The PDK used here is IHP SG13G2 with a modified .lib file: the timing, capacitance and power values were changed, while the .lef, .gds and wire RC files are unchanged. All results below are for the modified .lib, and differ from what the original PDK gives.

**src/rtl/coproc_cmd_sched.sv**
```systemverilog
// rtl/coproc_cmd_sched.sv - in-order command FIFO and start/done scheduler for the image coprocessor
//
// Ports:
//   clk, rst_n            system clock, asynchronous active-low reset
//   mmio_wr, mmio_rd      CPU write/read strobes
//   mmio_addr             0 = CMD, 1 = STATUS, 2 = CTRL
//   mmio_wdata            write data; CMD = {arg, op}
//   mmio_rdata            registered read data (holds when not reading)
//   cp_start              one-cycle start pulse; cp_op/cp_arg valid from here until cp_done
//   cp_op, cp_arg         command being executed
//   cp_done               one-cycle completion pulse from the coprocessor
//   cp_abort              one-cycle abort pulse on watchdog expiry
//   coproc_sts            {done, busy}
//   irq                   one-cycle pulse per completion
//
// Optional feature: define COPROC_TIMEOUT_EN to enable the WAIT-state watchdog.
module coproc_cmd_sched #(
  parameter int OP_W        = 4,
  parameter int ARG_W       = 28,
  parameter int FIFO_DEPTH  = 4,
  parameter int TIMEOUT_CYC = 1048576
) (
  input  logic             clk,
  input  logic             rst_n,
  input  logic             mmio_wr,
  input  logic             mmio_rd,
  input  logic [1:0]       mmio_addr,
  input  logic [31:0]      mmio_wdata,
  output logic [31:0]      mmio_rdata,
  output logic             cp_start,
  output logic [OP_W-1:0]  cp_op,
  output logic [ARG_W-1:0] cp_arg,
  input  logic             cp_done,
  output logic             cp_abort,
  output logic [1:0]       coproc_sts,
  output logic             irq
);

  localparam int PTR_W = $clog2(FIFO_DEPTH);
  localparam logic [1:0] ADDR_CMD    = 2'd0;
  localparam logic [1:0] ADDR_STATUS = 2'd1;
  localparam logic [1:0] ADDR_CTRL   = 2'd2;

  typedef enum logic [1:0] {S_IDLE, S_ISSUE, S_WAIT} state_t;
  state_t state, state_nxt;

  logic [OP_W+ARG_W-1:0] mem [FIFO_DEPTH];
  logic [OP_W+ARG_W-1:0] head;
  logic [PTR_W:0]        wr_ptr, rd_ptr, occ;
  logic [2:0]            occ_disp;
  logic                  empty, full, busy;
  logic                  done, ovf, tmo;
  logic [7:0]            cmp_cnt;
  logic [31:0]           status_word;

  logic cmd_wr, ctrl_wr, flush, push, pop, ovf_set, wait_done, tmo_hit;

  // Extra pointer bit distinguishes full from empty when the index bits match.
  assign occ   = wr_ptr - rd_ptr;
  assign empty = (wr_ptr == rd_ptr);
  assign full  = (wr_ptr[PTR_W] != rd_ptr[PTR_W]) &&
                 (wr_ptr[PTR_W-1:0] == rd_ptr[PTR_W-1:0]);
  assign head  = mem[rd_ptr[PTR_W-1:0]];

  assign cmd_wr  = mmio_wr && (mmio_addr == ADDR_CMD);
  assign ctrl_wr = mmio_wr && (mmio_addr == ADDR_CTRL);
  assign flush   = ctrl_wr && mmio_wdata[1];
  // Full is judged before any same-cycle pop; a flush discards the push outright.
  assign push    = cmd_wr && !full && !flush;
  assign ovf_set = cmd_wr && full && !flush;
  assign pop     = (state == S_ISSUE);
  assign wait_done = (state == S_WAIT) && cp_done;

  assign busy       = (state != S_IDLE) || !empty;
  assign coproc_sts = {done, busy};
  assign occ_disp   = (int'(occ) > 7) ? 3'd7 : 3'(occ);
  assign status_word = {8'd0, cmp_cnt, 7'd0, occ_disp, tmo, ovf, empty, full, done, busy};

  always_comb begin
    state_nxt = state;
    case (state)
      // A flush in the same cycle empties the FIFO, so do not start issuing from it.
      S_IDLE:  if (!empty && !flush) state_nxt = S_ISSUE;
      S_ISSUE: state_nxt = S_WAIT;
      S_WAIT:  if (cp_done || tmo_hit) state_nxt = S_IDLE;
      default: state_nxt = S_IDLE;
    endcase
  end

  always_ff @(posedge clk) begin
    if (push) mem[wr_ptr[PTR_W-1:0]] <= mmio_wdata;
  end

  always_ff @(posedge clk or negedge rst_n) begin
    if (!rst_n) begin
      state      <= S_IDLE;
      wr_ptr     <= '0;
      rd_ptr     <= '0;
      cp_start   <= 1'b0;
      cp_op      <= '0;
      cp_arg     <= '0;
      irq        <= 1'b0;
      done       <= 1'b0;
      ovf        <= 1'b0;
      cmp_cnt    <= 8'd0;
      mmio_rdata <= 32'd0;
    end else begin
      state <= state_nxt;

      if (flush) begin
        wr_ptr <= '0;
        rd_ptr <= '0;
      end else begin
        if (push) wr_ptr <= wr_ptr + 1'b1;
        if (pop)  rd_ptr <= rd_ptr + 1'b1;
      end

      // Command registers load on entry to ISSUE, so they are valid with cp_start.
      cp_start <= (state_nxt == S_ISSUE);
      if (state_nxt == S_ISSUE) begin
        cp_op  <= head[OP_W-1:0];
        cp_arg <= head[OP_W +: ARG_W];
      end

      irq <= wait_done;
      if (wait_done)
        done <= 1'b1;
      else if ((state == S_ISSUE) || (ctrl_wr && mmio_wdata[0]))
        done <= 1'b0;

      if (wait_done) cmp_cnt <= cmp_cnt + 8'd1;

      if (ctrl_wr && mmio_wdata[2])
        ovf <= 1'b0;
      else if (ovf_set)
        ovf <= 1'b1;

      if (mmio_rd)
        mmio_rdata <= (mmio_addr == ADDR_STATUS) ? status_word : 32'd0;
    end
  end

`ifdef COPROC_TIMEOUT_EN
  localparam int TMO_W = $clog2(TIMEOUT_CYC + 1);
  logic [TMO_W-1:0] tmo_cnt;

  // Expires on the TIMEOUT_CYC-th WAIT cycle unless cp_done arrives in it.
  assign tmo_hit = (state == S_WAIT) && !cp_done && (tmo_cnt == TMO_W'(TIMEOUT_CYC - 1));

  always_ff @(posedge clk or negedge rst_n) begin
    if (!rst_n) begin
      tmo_cnt  <= '0;
      cp_abort <= 1'b0;
      tmo      <= 1'b0;
    end else begin
      cp_abort <= tmo_hit;
      if (state == S_ISSUE)
        tmo_cnt <= '0;
      else if (state == S_WAIT)
        tmo_cnt <= tmo_cnt + 1'b1;
      if (ctrl_wr && mmio_wdata[2])
        tmo <= 1'b0;
      else if (tmo_hit)
        tmo <= 1'b1;
    end
  end
`else
  logic unused_tmo_cfg;
  assign unused_tmo_cfg = (TIMEOUT_CYC > 0);
  assign tmo_hit  = 1'b0;
  assign cp_abort = 1'b0;
  assign tmo      = 1'b0;
`endif

endmodule

```
**config.mk**
```make
export PLATFORM = ihp-sg13g2
export DESIGN_NAME = coproc_cmd_sched
export DESIGN_NICKNAME = d
export VERILOG_FILES = /design/src/rtl/coproc_cmd_sched.sv
export SDC_FILE = /design/constraint.sdc
export NUM_CORES = 1
export LEC_CHECK = 0
export BUFFER_PORTS_ARGS = -buffer_cell sg13g2_buf_2
export CORE_ASPECT_RATIO = 0.6
export CORE_MARGIN = 25
export CORE_UTILIZATION = 52
export CTS_BUF_LIST = sg13g2_buf_16
export DETAILED_ROUTE_END_ITERATION = 6
export LIB_FILES = /design/modified/sg13g2_stdcell_typ_1p20V_25C.lib
export PLACE_DENSITY = 0.77
export SYNTH_ARGS = -nofsm -noshare
export SYNTH_HDL_FRONTEND = slang
export SYNTH_SLANG_ARGS = --single-unit
```
**constraint.sdc**
```tcl
create_clock -name clk -period 0.9 [get_ports clk]
set_input_delay 0.135 -clock clk [delete_from_list [all_inputs] [get_ports clk]]
set_output_delay 0.135 -clock clk [all_outputs]
set_load 0.02 [all_outputs]
```
**ihp-sg13g2_excerpts/config.mk**
```make
# From ihp-sg13g2/config.mk (excerpt)
# The design's config.mk overrides what is set with ?=.
export DONT_USE_CELLS += \
sg13g2_lgcp_1 \
sg13g2_sighold \
sg13g2_slgcp_1 \
sg13g2_dfrbp_2
export CORE_MARGIN ?= 17.5
export PLACE_DENSITY ?= 0.65
export MIN_ROUTING_LAYER    ?= Metal2
export MAX_ROUTING_LAYER    ?= Metal5
```
**ihp-sg13g2_excerpts/tech.lef**
```lef
# From ihp-sg13g2/lef/sg13g2_tech.lef (excerpt)
LAYER Metal1
  TYPE ROUTING ;
  DIRECTION HORIZONTAL ;
  PITCH 0.42 ;
  WIDTH 0.16 ;
END Metal1
LAYER Metal2
  TYPE ROUTING ;
  DIRECTION VERTICAL ;
  PITCH 0.48 ;
  WIDTH 0.20 ;
END Metal2
LAYER Metal3
  TYPE ROUTING ;
  DIRECTION HORIZONTAL ;
  PITCH 0.42 ;
  WIDTH 0.20 ;
END Metal3
LAYER Metal4
  TYPE ROUTING ;
  DIRECTION VERTICAL ;
  PITCH 0.48 ;
  WIDTH 0.20 ;
END Metal4
LAYER Metal5
  TYPE ROUTING ;
  DIRECTION HORIZONTAL ;
  PITCH 0.42 ;
  WIDTH 0.20 ;
END Metal5
# From ihp-sg13g2/lef/sg13g2_stdcell.lef (excerpt)
SITE CoreSite
  CLASS CORE ;
  SIZE 0.48 BY 3.78 ;
END CoreSite
```
**ihp-sg13g2_excerpts/setRC.tcl**
```tcl
# From ihp-sg13g2/setRC.tcl (excerpt)
# kohm/um and pF/um, for estimates until the routed wires are extracted.
set_layer_rc -layer Metal2 -resistance 2.53519E-03 -capacitance 1.69121E-04
set_layer_rc -layer Metal3 -resistance 1.54329E-03 -capacitance 1.82832E-04
set_layer_rc -layer Metal4 -resistance 6.31424E-04 -capacitance 1.66454E-04
set_layer_rc -layer Metal5 -resistance 6.84051E-04 -capacitance 8.57431E-05
set_wire_rc -signal -resistance 2.07259E-03 -capacitance 1.73072E-04
set_wire_rc -clock -resistance 2.48603E-03 -capacitance 1.44812E-04
```
**ihp-sg13g2_excerpts/modified/cells.lib**
```liberty
/* modified .lib: these are not the original PDK's values */
/* An excerpt, not the whole library; the values are the modified ones that the flow read. Cells:
   for some kinds of gate, the type with the most total area after synthesis. It also covers part of
   the worst setup path after synthesis. Delay tables are given for some arcs of that path, cut to
   the rows and columns near its slews and loads. Where several tables fit an arc's edges, the
   slowest sets its delay; tables that set no delay on this path are left out. The other tables are
   samples, cut to their first index points. Other cells, attributes and tables are omitted. */
/* /design/modified/sg13g2_stdcell_typ_1p20V_25C.lib (modified) */
library (sg13g2_stdcell_typ_1p20V_25C) {
  delay_model : table_lookup;
  capacitive_load_unit (1,pf);
  leakage_power_unit : "1pW";
  time_unit : "1ns";
  voltage_unit : "1V";
  nom_voltage : 1.2;
  power_lut_template (POWER_7x7ds1) {
    variable_1 : input_transition_time;
    variable_2 : total_output_net_capacitance;
  }
  lu_table_template (TIMING_DELAY_7x7ds1) {
    variable_1 : input_net_transition;
    variable_2 : total_output_net_capacitance;
  }
  power_lut_template (passive_POWER_7x1ds1) {
    variable_1 : input_transition_time;
  }
  cell (sg13g2_a22oi_1) {
    area : 10.8486;
    cell_leakage_power : 183.302;
    pin (Y) {
      direction : "output";
      function : "!((A1*A2)+(B1*B2))";
      timing () {
        related_pin : "A1";
        timing_sense : negative_unate;
        timing_type : combinational;
        cell_rise (TIMING_DELAY_7x7ds1) {
          index_1 ("0.0186, 0.0966");
          index_2 ("0.001, 0.0234");
          values ( \
            "0.0400157, 0.137307", \
            "0.0607007, 0.161953" \
          );
        }
      }
    }
    pin (A1) {
      direction : "input";
      capacitance : 0.00322775;
    }
    pin (A2) {
      direction : "input";
      capacitance : 0.00321952;
    }
    pin (B1) {
      direction : "input";
      capacitance : 0.00315938;
    }
    pin (B2) {
      direction : "input";
      capacitance : 0.00313601;
    }
  }
  cell (sg13g2_and3_1) {
    area : 12.7008;
    cell_leakage_power : 247.859;
    pin (X) {
      direction : "output";
      function : "(A*B*C)";
      timing () {
        related_pin : "A";
        timing_sense : positive_unate;
        timing_type : combinational;
        cell_rise (TIMING_DELAY_7x7ds1) {
          index_1 ("0.0186, 0.0966, 0.174");
          index_2 ("0.001, 0.0234");
          values ( \
            "0.0836074, 0.153922", \
            "0.113181, 0.183971", \
            "0.13471, 0.206927" \
          );
        }
      }
    }
    pin (A) {
      direction : "input";
      capacitance : 0.00215536;
    }
    pin (B) {
      direction : "input";
      capacitance : 0.00213725;
    }
    pin (C) {
      direction : "input";
      capacitance : 0.00214411;
    }
  }
  cell (sg13g2_buf_1) {
    area : 7.2576;
    pin (X) {
      direction : "output";
      function : "A";
      timing () {
        related_pin : "A";
        timing_sense : positive_unate;
        timing_type : combinational;
        cell_rise (TIMING_DELAY_7x7ds1) {
          index_1 ("0.0186, 0.0966");
          index_2 ("0.0648, 0.108, 0.18");
          values ( \
            "0.186963, 0.284285, 0.446487", \
            "0.214399, 0.311869, 0.473993" \
          );
        }
      }
    }
    pin (A) {
      direction : "input";
      capacitance : 0.00208232;
    }
  }
  cell (sg13g2_buf_8) {
    area : 23.5872;
    cell_leakage_power : 976.693;
    pin (X) {
      direction : "output";
      function : "A";
      timing () {
        related_pin : "A";
        timing_sense : positive_unate;
        timing_type : combinational;
        cell_rise (TIMING_DELAY_7x7ds1) {
          index_1 ("0.0186, 0.0966");
          index_2 ("0.001, 0.1872, 0.312");
          values ( \
            "0.045255, 0.104256, 0.139788", \
            "0.0758796, 0.135833, 0.171245" \
          );
        }
      }
      internal_power () {
        related_pin : "A";
        rise_power (POWER_7x7ds1) {
          index_1 ("0.0186, 0.0966, 0.174");
          index_2 ("0.001, 0.1872");
          values ( \
            "0.0328463, 0.0366029", \
            "0.0321993, 0.0347987", \
            "0.0326036, 0.0342547" \
          );
        }
      }
    }
    pin (A) {
      direction : "input";
      capacitance : 0.00788052;
    }
  }
  cell (sg13g2_dfrbpq_1) {
    area : 48.9888;
    cell_leakage_power : 1092.5;
    pin (Q) {
      direction : "output";
      function : "IQ";
      timing () {
        related_pin : "CLK";
        timing_sense : non_unate;
        timing_type : rising_edge;
        cell_rise (TIMING_DELAY_7x7ds1) {
          index_1 ("0.0186, 0.0966");
          index_2 ("0.001, 0.0234");
          values ( \
            "0.118797, 0.168383", \
            "0.147351, 0.197374" \
          );
        }
      }
    }
    pin (CLK) {
      direction : "input";
      capacitance : 0.00301895;
      internal_power () {
        rise_power (passive_POWER_7x1ds1) {
          index_1 ("0.0186, 0.0966, 0.174");
          values ( \
            "0.0101631, 0.00980766, 0.00983195" \
          );
        }
      }
    }
    pin (D) {
      direction : "input";
      capacitance : 0.00154739;
    }
    pin (RESET_B) {
      direction : "input";
      capacitance : 0.00554446;
    }
    ff (IQ,IQN) {
      clear : "RESET_B'";
      clocked_on : "CLK";
      next_state : "D";
    }
  }
  cell (sg13g2_inv_1) {
    area : 5.4432;
    cell_leakage_power : 97.655;
    pin (Y) {
      direction : "output";
      function : "!(A)";
      timing () {
        related_pin : "A";
        timing_sense : negative_unate;
        timing_type : combinational;
        cell_rise (TIMING_DELAY_7x7ds1) {
          index_1 ("0.0186, 0.0966, 0.174");
          index_2 ("0.001, 0.0234");
          values ( \
            "0.0133671, 0.055183", \
            "0.0258917, 0.0827964", \
            "0.0321485, 0.10467" \
          );
        }
      }
    }
    pin (A) {
      direction : "input";
      capacitance : 0.00344094;
    }
  }
  cell (sg13g2_mux2_1) {
    area : 18.144;
    cell_leakage_power : 357.192;
    pin (X) {
      direction : "output";
      function : "(!S*A0)+(S*A1)";
      timing () {
        related_pin : "A1";
        timing_sense : positive_unate;
        timing_type : combinational;
        cell_fall (TIMING_DELAY_7x7ds1) {
          index_1 ("0.0186, 0.0966");
          index_2 ("0.001, 0.0234");
          values ( \
            "0.0756549, 0.133979", \
            "0.100367, 0.159461" \
          );
        }
      }
      internal_power () {
        related_pin : "S";
        rise_power (POWER_7x7ds1) {
          index_1 ("0.0186, 0.0966");
          index_2 ("0.001, 0.0234, 0.039");
          values ( \
            "0.0112552, 0.0117271, 0.0117612", \
            "0.0111419, 0.0115899, 0.0116624" \
          );
        }
      }
    }
    pin (A0) {
      direction : "input";
      capacitance : 0.00322544;
    }
    pin (A1) {
      direction : "input";
      capacitance : 0.00334615;
    }
    pin (S) {
      direction : "input";
      capacitance : 0.00585836;
    }
  }
  cell (sg13g2_mux4_1) {
    area : 38.1024;
    pin (X) {
      direction : "output";
      function : "(A0*(!S0*!S1))+(A1*(S0*!S1))+(A2*(!S0*S1))+(A3*(S0*S1))";
      timing () {
        related_pin : "S0";
        timing_sense : negative_unate;
        timing_type : combinational;
        when : "(A2 * !A3 * S1)";
        cell_fall (TIMING_DELAY_7x7ds1) {
          index_1 ("0.3294, 0.6408");
          index_2 ("0.001, 0.0234");
          values ( \
            "0.231541, 0.29435", \
            "0.274848, 0.337866" \
          );
        }
      }
    }
    pin (A0) {
      direction : "input";
      capacitance : 0.00322758;
    }
    pin (A1) {
      direction : "input";
      capacitance : 0.0032013;
    }
    pin (A2) {
      direction : "input";
      capacitance : 0.00322602;
    }
    pin (A3) {
      direction : "input";
      capacitance : 0.00329766;
    }
    pin (S0) {
      direction : "input";
      capacitance : 0.00956858;
    }
    pin (S1) {
      direction : "input";
      capacitance : 0.00582094;
    }
  }
  cell (sg13g2_nand3_1) {
    area : 9.072;
    cell_leakage_power : 189.191;
    pin (Y) {
      direction : "output";
      function : "!(A*B*C)";
      timing () {
        related_pin : "A";
        timing_sense : negative_unate;
        timing_type : combinational;
        cell_rise (TIMING_DELAY_7x7ds1) {
          index_1 ("0.0186, 0.0966, 0.174");
          index_2 ("0.001, 0.0234, 0.039");
          values ( \
            "0.0286928, 0.100114, 0.148541", \
            "0.0552095, 0.148252, 0.198237", \
            "0.0683676, 0.186506, 0.24225" \
          );
        }
      }
    }
    pin (A) {
      direction : "input";
      capacitance : 0.00313895;
    }
    pin (B) {
      direction : "input";
      capacitance : 0.00328034;
    }
    pin (C) {
      direction : "input";
      capacitance : 0.0032473;
    }
  }
  cell (sg13g2_nor2_1) {
    area : 7.2576;
    cell_leakage_power : 150.092;
    pin (Y) {
      direction : "output";
      function : "!(A+B)";
      timing () {
        related_pin : "A";
        timing_sense : negative_unate;
        timing_type : combinational;
        cell_rise (TIMING_DELAY_7x7ds1) {
          index_1 ("0.0186, 0.0966");
          index_2 ("0.001, 0.0234, 0.039");
          values ( \
            "0.0398505, 0.164271, 0.249561", \
            "0.0623301, 0.193838, 0.279415" \
          );
        }
      }
    }
    pin (A) {
      direction : "input";
      capacitance : 0.00297987;
    }
    pin (B) {
      direction : "input";
      capacitance : 0.00286068;
    }
  }
  cell (sg13g2_o21ai_1) {
    area : 9.072;
    cell_leakage_power : 252.014;
    pin (Y) {
      direction : "output";
      function : "!((A1+A2)*B1)";
      timing () {
        related_pin : "A1";
        timing_sense : negative_unate;
        timing_type : combinational;
        cell_rise (TIMING_DELAY_7x7ds1) {
          index_1 ("0.0186, 0.0966");
          index_2 ("0.001, 0.0234");
          values ( \
            "0.046789, 0.156539", \
            "0.0667438, 0.179222" \
          );
        }
      }
    }
    pin (A1) {
      direction : "input";
      capacitance : 0.00370871;
    }
    pin (A2) {
      direction : "input";
      capacitance : 0.00367466;
    }
    pin (B1) {
      direction : "input";
      capacitance : 0.00353059;
    }
  }
  cell (sg13g2_or3_1) {
    area : 12.7008;
    cell_leakage_power : 312.123;
    pin (X) {
      direction : "output";
      function : "(A+B+C)";
      timing () {
        related_pin : "A";
        timing_sense : positive_unate;
        timing_type : combinational;
        cell_rise (TIMING_DELAY_7x7ds1) {
          index_1 ("0.0186, 0.0966");
          index_2 ("0.001, 0.0234");
          values ( \
            "0.0445439, 0.0912159", \
            "0.072755, 0.119699" \
          );
        }
      }
    }
    pin (A) {
      direction : "input";
      capacitance : 0.00233481;
    }
    pin (B) {
      direction : "input";
      capacitance : 0.00227487;
    }
    pin (C) {
      direction : "input";
      capacitance : 0.00216277;
    }
  }
  cell (sg13g2_tiehi) {
    area : 7.2576;
    cell_leakage_power : 124.261;
    pin (L_HI) {
      direction : "output";
      function : "1";
    }
  }
  cell (sg13g2_xnor2_1) {
    area : 14.5152;
    cell_leakage_power : 395.377;
    pin (Y) {
      direction : "output";
      function : "!(A^B)";
      timing () {
        related_pin : "A";
        timing_sense : non_unate;
        timing_type : combinational;
        cell_rise (TIMING_DELAY_7x7ds1) {
          index_1 ("0.0186, 0.0966");
          index_2 ("0.001, 0.0234, 0.039");
          values ( \
            "0.0348135, 0.119306, 0.176862", \
            "0.0524402, 0.139893, 0.197683" \
          );
        }
      }
    }
    pin (A) {
      direction : "input";
      capacitance : 0.00562179;
    }
    pin (B) {
      direction : "input";
      capacitance : 0.00508831;
    }
  }
}
```
# results with the modified .lib
== The excerpt's cells in the synthesized netlist ==
Cells by type
  dfrbpq_1: number 195, total area 9552.8 µm²
  mux2_1: number 161, total area 2921.2 µm²
  mux4_1: number 32, total area 1219.3 µm²
  buf_8: number 17, total area 401.0 µm²
  buf_1: number 32, total area 232.2 µm²
  xnor2_1: number 9, total area 130.6 µm²
  a22oi_1: number 11, total area 119.3 µm²
  inv_1: number 20, total area 108.9 µm²
  nand3_1: number 12, total area 108.9 µm²
  o21ai_1: number 11, total area 99.8 µm²
  nor2_1: number 6, total area 43.5 µm²
  and3_1: number 3, total area 38.1 µm²
  or3_1: number 2, total area 25.4 µm²
  tiehi: number 1, total area 7.3 µm²
  types not in the excerpt (15): number 53, total area 662.3 µm²
  all cells: number 565, total area 15670.6 µm²

== Cell delays on the worst setup path before layout ==
Ideal clock, no wire load.
Launch
  path kind: reg2reg
  launch clock arrival: 0.0000 ns
Arcs
  dfrbpq_1: pins CLK -> Q, edges rise -> rise, input transition 0.0000 ns, output load 0.0080 pF, arc delay 0.1275 ns
  buf_8: pins A -> X, edges rise -> rise, input transition 0.0335 ns, output load 0.0172 pF, arc delay 0.0562 ns
  buf_8: pins A -> X, edges rise -> rise, input transition 0.0185 ns, output load 0.0695 pF, arc delay 0.0669 ns
  buf_1: pins A -> X, edges rise -> rise, input transition 0.0385 ns, output load 0.1140 pF, arc delay 0.3049 ns
  mux4_1: pins S0 -> X, edges rise -> fall, input transition 0.3803 ns, output load 0.0033 pF, arc delay 0.2451 ns
  mux2_1: pins A1 -> X, edges fall -> fall, input transition 0.0364 ns, output load 0.0016 pF, arc delay 0.0828 ns
At the end point
  arrival time: 0.8834 ns
  data required time: 0.8092 ns
  path slack: -0.0742 ns

# results with the modified .lib
==> flow_metrics.env <==
export IMPL_status="finished, violations left"
export IMPL_violations="fanout limit, setup timing"
export IMPL_synth_cell_type_count=29
export IMPL_place_congestion=0.5173
export IMPL_dieArea_um2=50570
export IMPL_fmax_mhz=1006
export IMPL_power_frac_comb=0.275
export IMPL_maxCapViolCount=0
export IMPL_r2r_end="mem[2][3]"
export IMPL_drtAntennaViolNets=0
export IMPL_htreeDepth=5
export IMPL_switching_power_mw=8.443
export IMPL_yosysSeqAreaShare=0.6096
export IMPL_tns_ns=-8.009
export IMPL_hold_viol=0
export IMPL_grt_pass1_vias=5875
export IMPL_seqPwrFrac=0.456
export IMPL_max_slew_margin_rel=0.8902
export IMPL_root_buffer="buf_16"
export IMPL_grt_pass1_wl_um=45060
export IMPL_p_int_mw=29.12
export IMPL_p_leak_nw=1474
export IMPL_required_ns=1.02
export IMPL_via_count=5351
export IMPL_utilization=0.7049
export IMPL_p_sw_frac=0.2248
export IMPL_crit_end="mem[2][3]"
export IMPL_syn_inst=565
export IMPL_finalCriticalPeriod_ns=0.9941
export IMPL_core_um2=29530
export IMPL_period_share=1.105
export IMPL_grtUsageTotal=0.07741
export IMPL_area_delta_synth_final_pct=32.82
export IMPL_r2r_start="rd_ptr[2]"
export IMPL_power_mw=37.57
export IMPL_drv_fanout=1
export IMPL_synth_seq_cells=195
export IMPL_cts_buffer_depth=3
export IMPL_viasPerCell=5.926
export IMPL_peakVddDrop_mv=22.93
export IMPL_path_clk_slew_ns=0.02
export IMPL_dieWidth_um=274.1
export IMPL_setup_ws_ns=-0.09411
export IMPL_cts_buffers_inserted=49
export IMPL_dp_hpwl_um=21810
export IMPL_start_util=0.5307
export IMPL_fillers=1149
export IMPL_worst_pin_slew_ns=0.2754
export IMPL_pin_count=108
export IMPL_n_tap_cell=0
export IMPL_hp_class="input pin to register"
export IMPL_powerDensity_nw_per_um2=1805
export IMPL_holdPathStages=2
export IMPL_r2r_cells=9
export IMPL_syn_area_per_cell_um2=27.74
export IMPL_clock_sinks=195
export IMPL_grt_max_degree=17
export IMPL_drc_errors=0
export IMPL_grt_overflow=0
export IMPL_multi_input_area_um2=5153
export IMPL_syn_area_um2=15670
export IMPL_cts_tree="done"
export IMPL_rows=35
export IMPL_port_buffer_count=90
export IMPL_reg2reg_slack_ns=-0.09
export IMPL_clk_latency_ns=0.22
export IMPL_wire_per_inst_um=33.85
export IMPL_drt_iter0_drc=199
export IMPL_fin_skew_ns=0.01216
export IMPL_crit_fanout=8
export IMPL_drive_gt1_frac=0.2270
export IMPL_worstPathArrival_ns=1.12
export IMPL_antenna_found_initial=0
export IMPL_p_clk_frac=0.270
export IMPL_rsz0062_at_grt="true"
export IMPL_ys_warn_count=1
export IMPL_start_kind="register"
export IMPL_diodes=0
export IMPL_slew_viol_final=0
export IMPL_firstDrtPassIters=4
export IMPL_wirelength_um=30570
export IMPL_startpoint="rd_ptr[2]"
export IMPL_fin_nets=941
export IMPL_die_h_um=184.5
export IMPL_critPathCaptureType="register"
export IMPL_setup_violations=162
export IMPL_seqCellArea_um2=9562
export IMPL_path_class="register to register"
==> cell usage after synthesis <==
master    instances  share of area
dfrbpq_1        195           0.61
mux2_1          161           0.19
buf_1            32          0.015
mux4_1           32          0.078
inv_1            20         0.0069
buf_8            17          0.026
nand3_1          12         0.0069
a22oi_1          11         0.0076
nand2_1          11         0.0051
o21ai_1          11         0.0064
xnor2_1           9         0.0083
nand2b_1          6         0.0035
nor2_1            6         0.0028
buf_4             5         0.0046
xor2_1            5         0.0046
nand3b_1          4         0.0032
a21oi_1           3         0.0017
and3_1            3         0.0024
buf_16            3         0.0087
nor2b_1           3         0.0017
nor3_1            3         0.0017
a21o_1            2         0.0016
buf_2             2         0.0012
nand4_1           2         0.0014
nor3_2            2         0.0021
or3_1             2         0.0016
or2_1             1        0.00058
tiehi             1        0.00046
tielo             1        0.00046
==> cells in the final DEF (no fill, tap or decap), types with 4 or more instances in the layout <==
master and count:
a22oi_1 11, buf_1 55, buf_16 67, buf_2 100
buf_4 11, buf_8 17, dfrbpq_1 190, dfrbpq_2 5
inv_1 23, mux2_1 161, mux4_1 32, nand2_1 11
nand2b_1 4, nand3_1 12, nand3b_1 4, nor2_1 6
o21ai_1 11, tiehi 128, tielo 17, xnor2_1 9
xor2_1 5
==> worst max-delay path: stages, from the launching register on <==
cell and delay (ns):
dfrbpq_2 0.14, xnor2_1 0.07, buf_1 0.07, buf_2 0.07, or3_1 0.08, nand3_1 0.14
buf_1 0.09, buf_8 0.07, buf_16 0.06, mux2_1 0.11
==> power groups by stage <==
stage	combinational, mW	clock, mW	sequential, mW
2_1_floorplan	7.55	0	17.0
3_3_place_gp	9.46	0	17.0
3_5_place_dp	9.64	0	17.2
4_1_cts	9.95	10.2	17.1
5_1_grt	11.0	10.5	17.4
6_report	10.3	10.1	17.1
==> cells by family after synthesis <==
| family | Yosys count | synth area share |
|---|---|---|
| buf+inv | 79 | 0.06183 |
| compound gates | 27 | 0.01734 |
| simple gates | 55 | 0.03311 |
| xor+xnor | 14 | 0.01297 |
| flops | 195 | 0.6096 |
| other cells | 2 | 0.0009263 |
| mux | 193 | 0.2642 |
==> routing by layer <==
| layer | share of wire | GRT usage | wire length, um | up-vias |
|---|---|---|---|---|
| Metal5 | 0.00013 | 0 | 4 | - |
| Metal4 | 0.011 | 0 | 322 | 2 |
| Metal3 | 0.43 | 0.1252 | 13050 | 68 |
| Metal2 | 0.56 | 0.1921 | 17190 | 2550 |
| Metal1 | - | - | - | 2731 |
==> how the worst min path moves through the flow <==
stage                      end            from
floorplan           cmp_cnt[7]      cmp_cnt[7]
global placement    cmp_cnt[7]      cmp_cnt[7]
detailed placement  cmp_cnt[7]      cmp_cnt[7]
CTS                   state[1]         cp_done
global route        mem[1][30]  mmio_wdata[30]
finish              mem[0][27]  mmio_wdata[27]
==> sequential cells by signal, summed over array words and instances (netlist names) <==
signal      count
mem           128
cp_arg         28
mmio_rdata     16
cmp_cnt         8
cp_op           4
rd_ptr          3
wr_ptr          3
state           2
done            1
irq             1
ovf             1
==> metrics by stage <==
| stage | setup slack, ns | area, um2 | hold slack (ns) | cells |
|---|---|---|---|---|
| 2_1_floorplan | -0.02414 | 16710 | 0.1879 | 708 |
| 3_3_place_gp | -0.1035 | 17750 | 0.1979 | 828 |
| 3_5_place_dp | -0.1172 | 17750 | 0.1989 | 828 |
| 4_1_cts | -0.1256 | 20180 | 0.01244 | 889 |
| 5_1_grt | -0.1796 | 20810 | 0.03899 | 903 |
| 6_report | -0.09411 | 20810 | 0.08458 | 903 |
==> repair_timing <==
| action | 4_1_cts | 5_1_grt |
|---|---|---|
| pin swaps | 9 | 7 |
| endpoints found under the hold margin | 0 | 1 |
| cloned | 0 | 0 |
| gates resized for setup | 16 | 40 |
| setup buffers | 12 | 13 |
| setup endpoints to repair | 90 | 159 |
| hold buffers | 0 | 1 |
==> cell type report <==
| class | count | area share |
|---|---|---|
| Sequential cell | 195 | 0.4594 |
| Multi-Input combinational cell | 289 | 0.2476 |
| Timing Repair Buffer | 202 | 0.1297 |
| Clock buffer | 49 | 0.1068 |
| Tie cell | 145 | 0.05056 |
| Inverter | 20 | 0.005230 |
| Clock inverter | 3 | 0.0007845 |
Power figures use the tool's default switching activity.
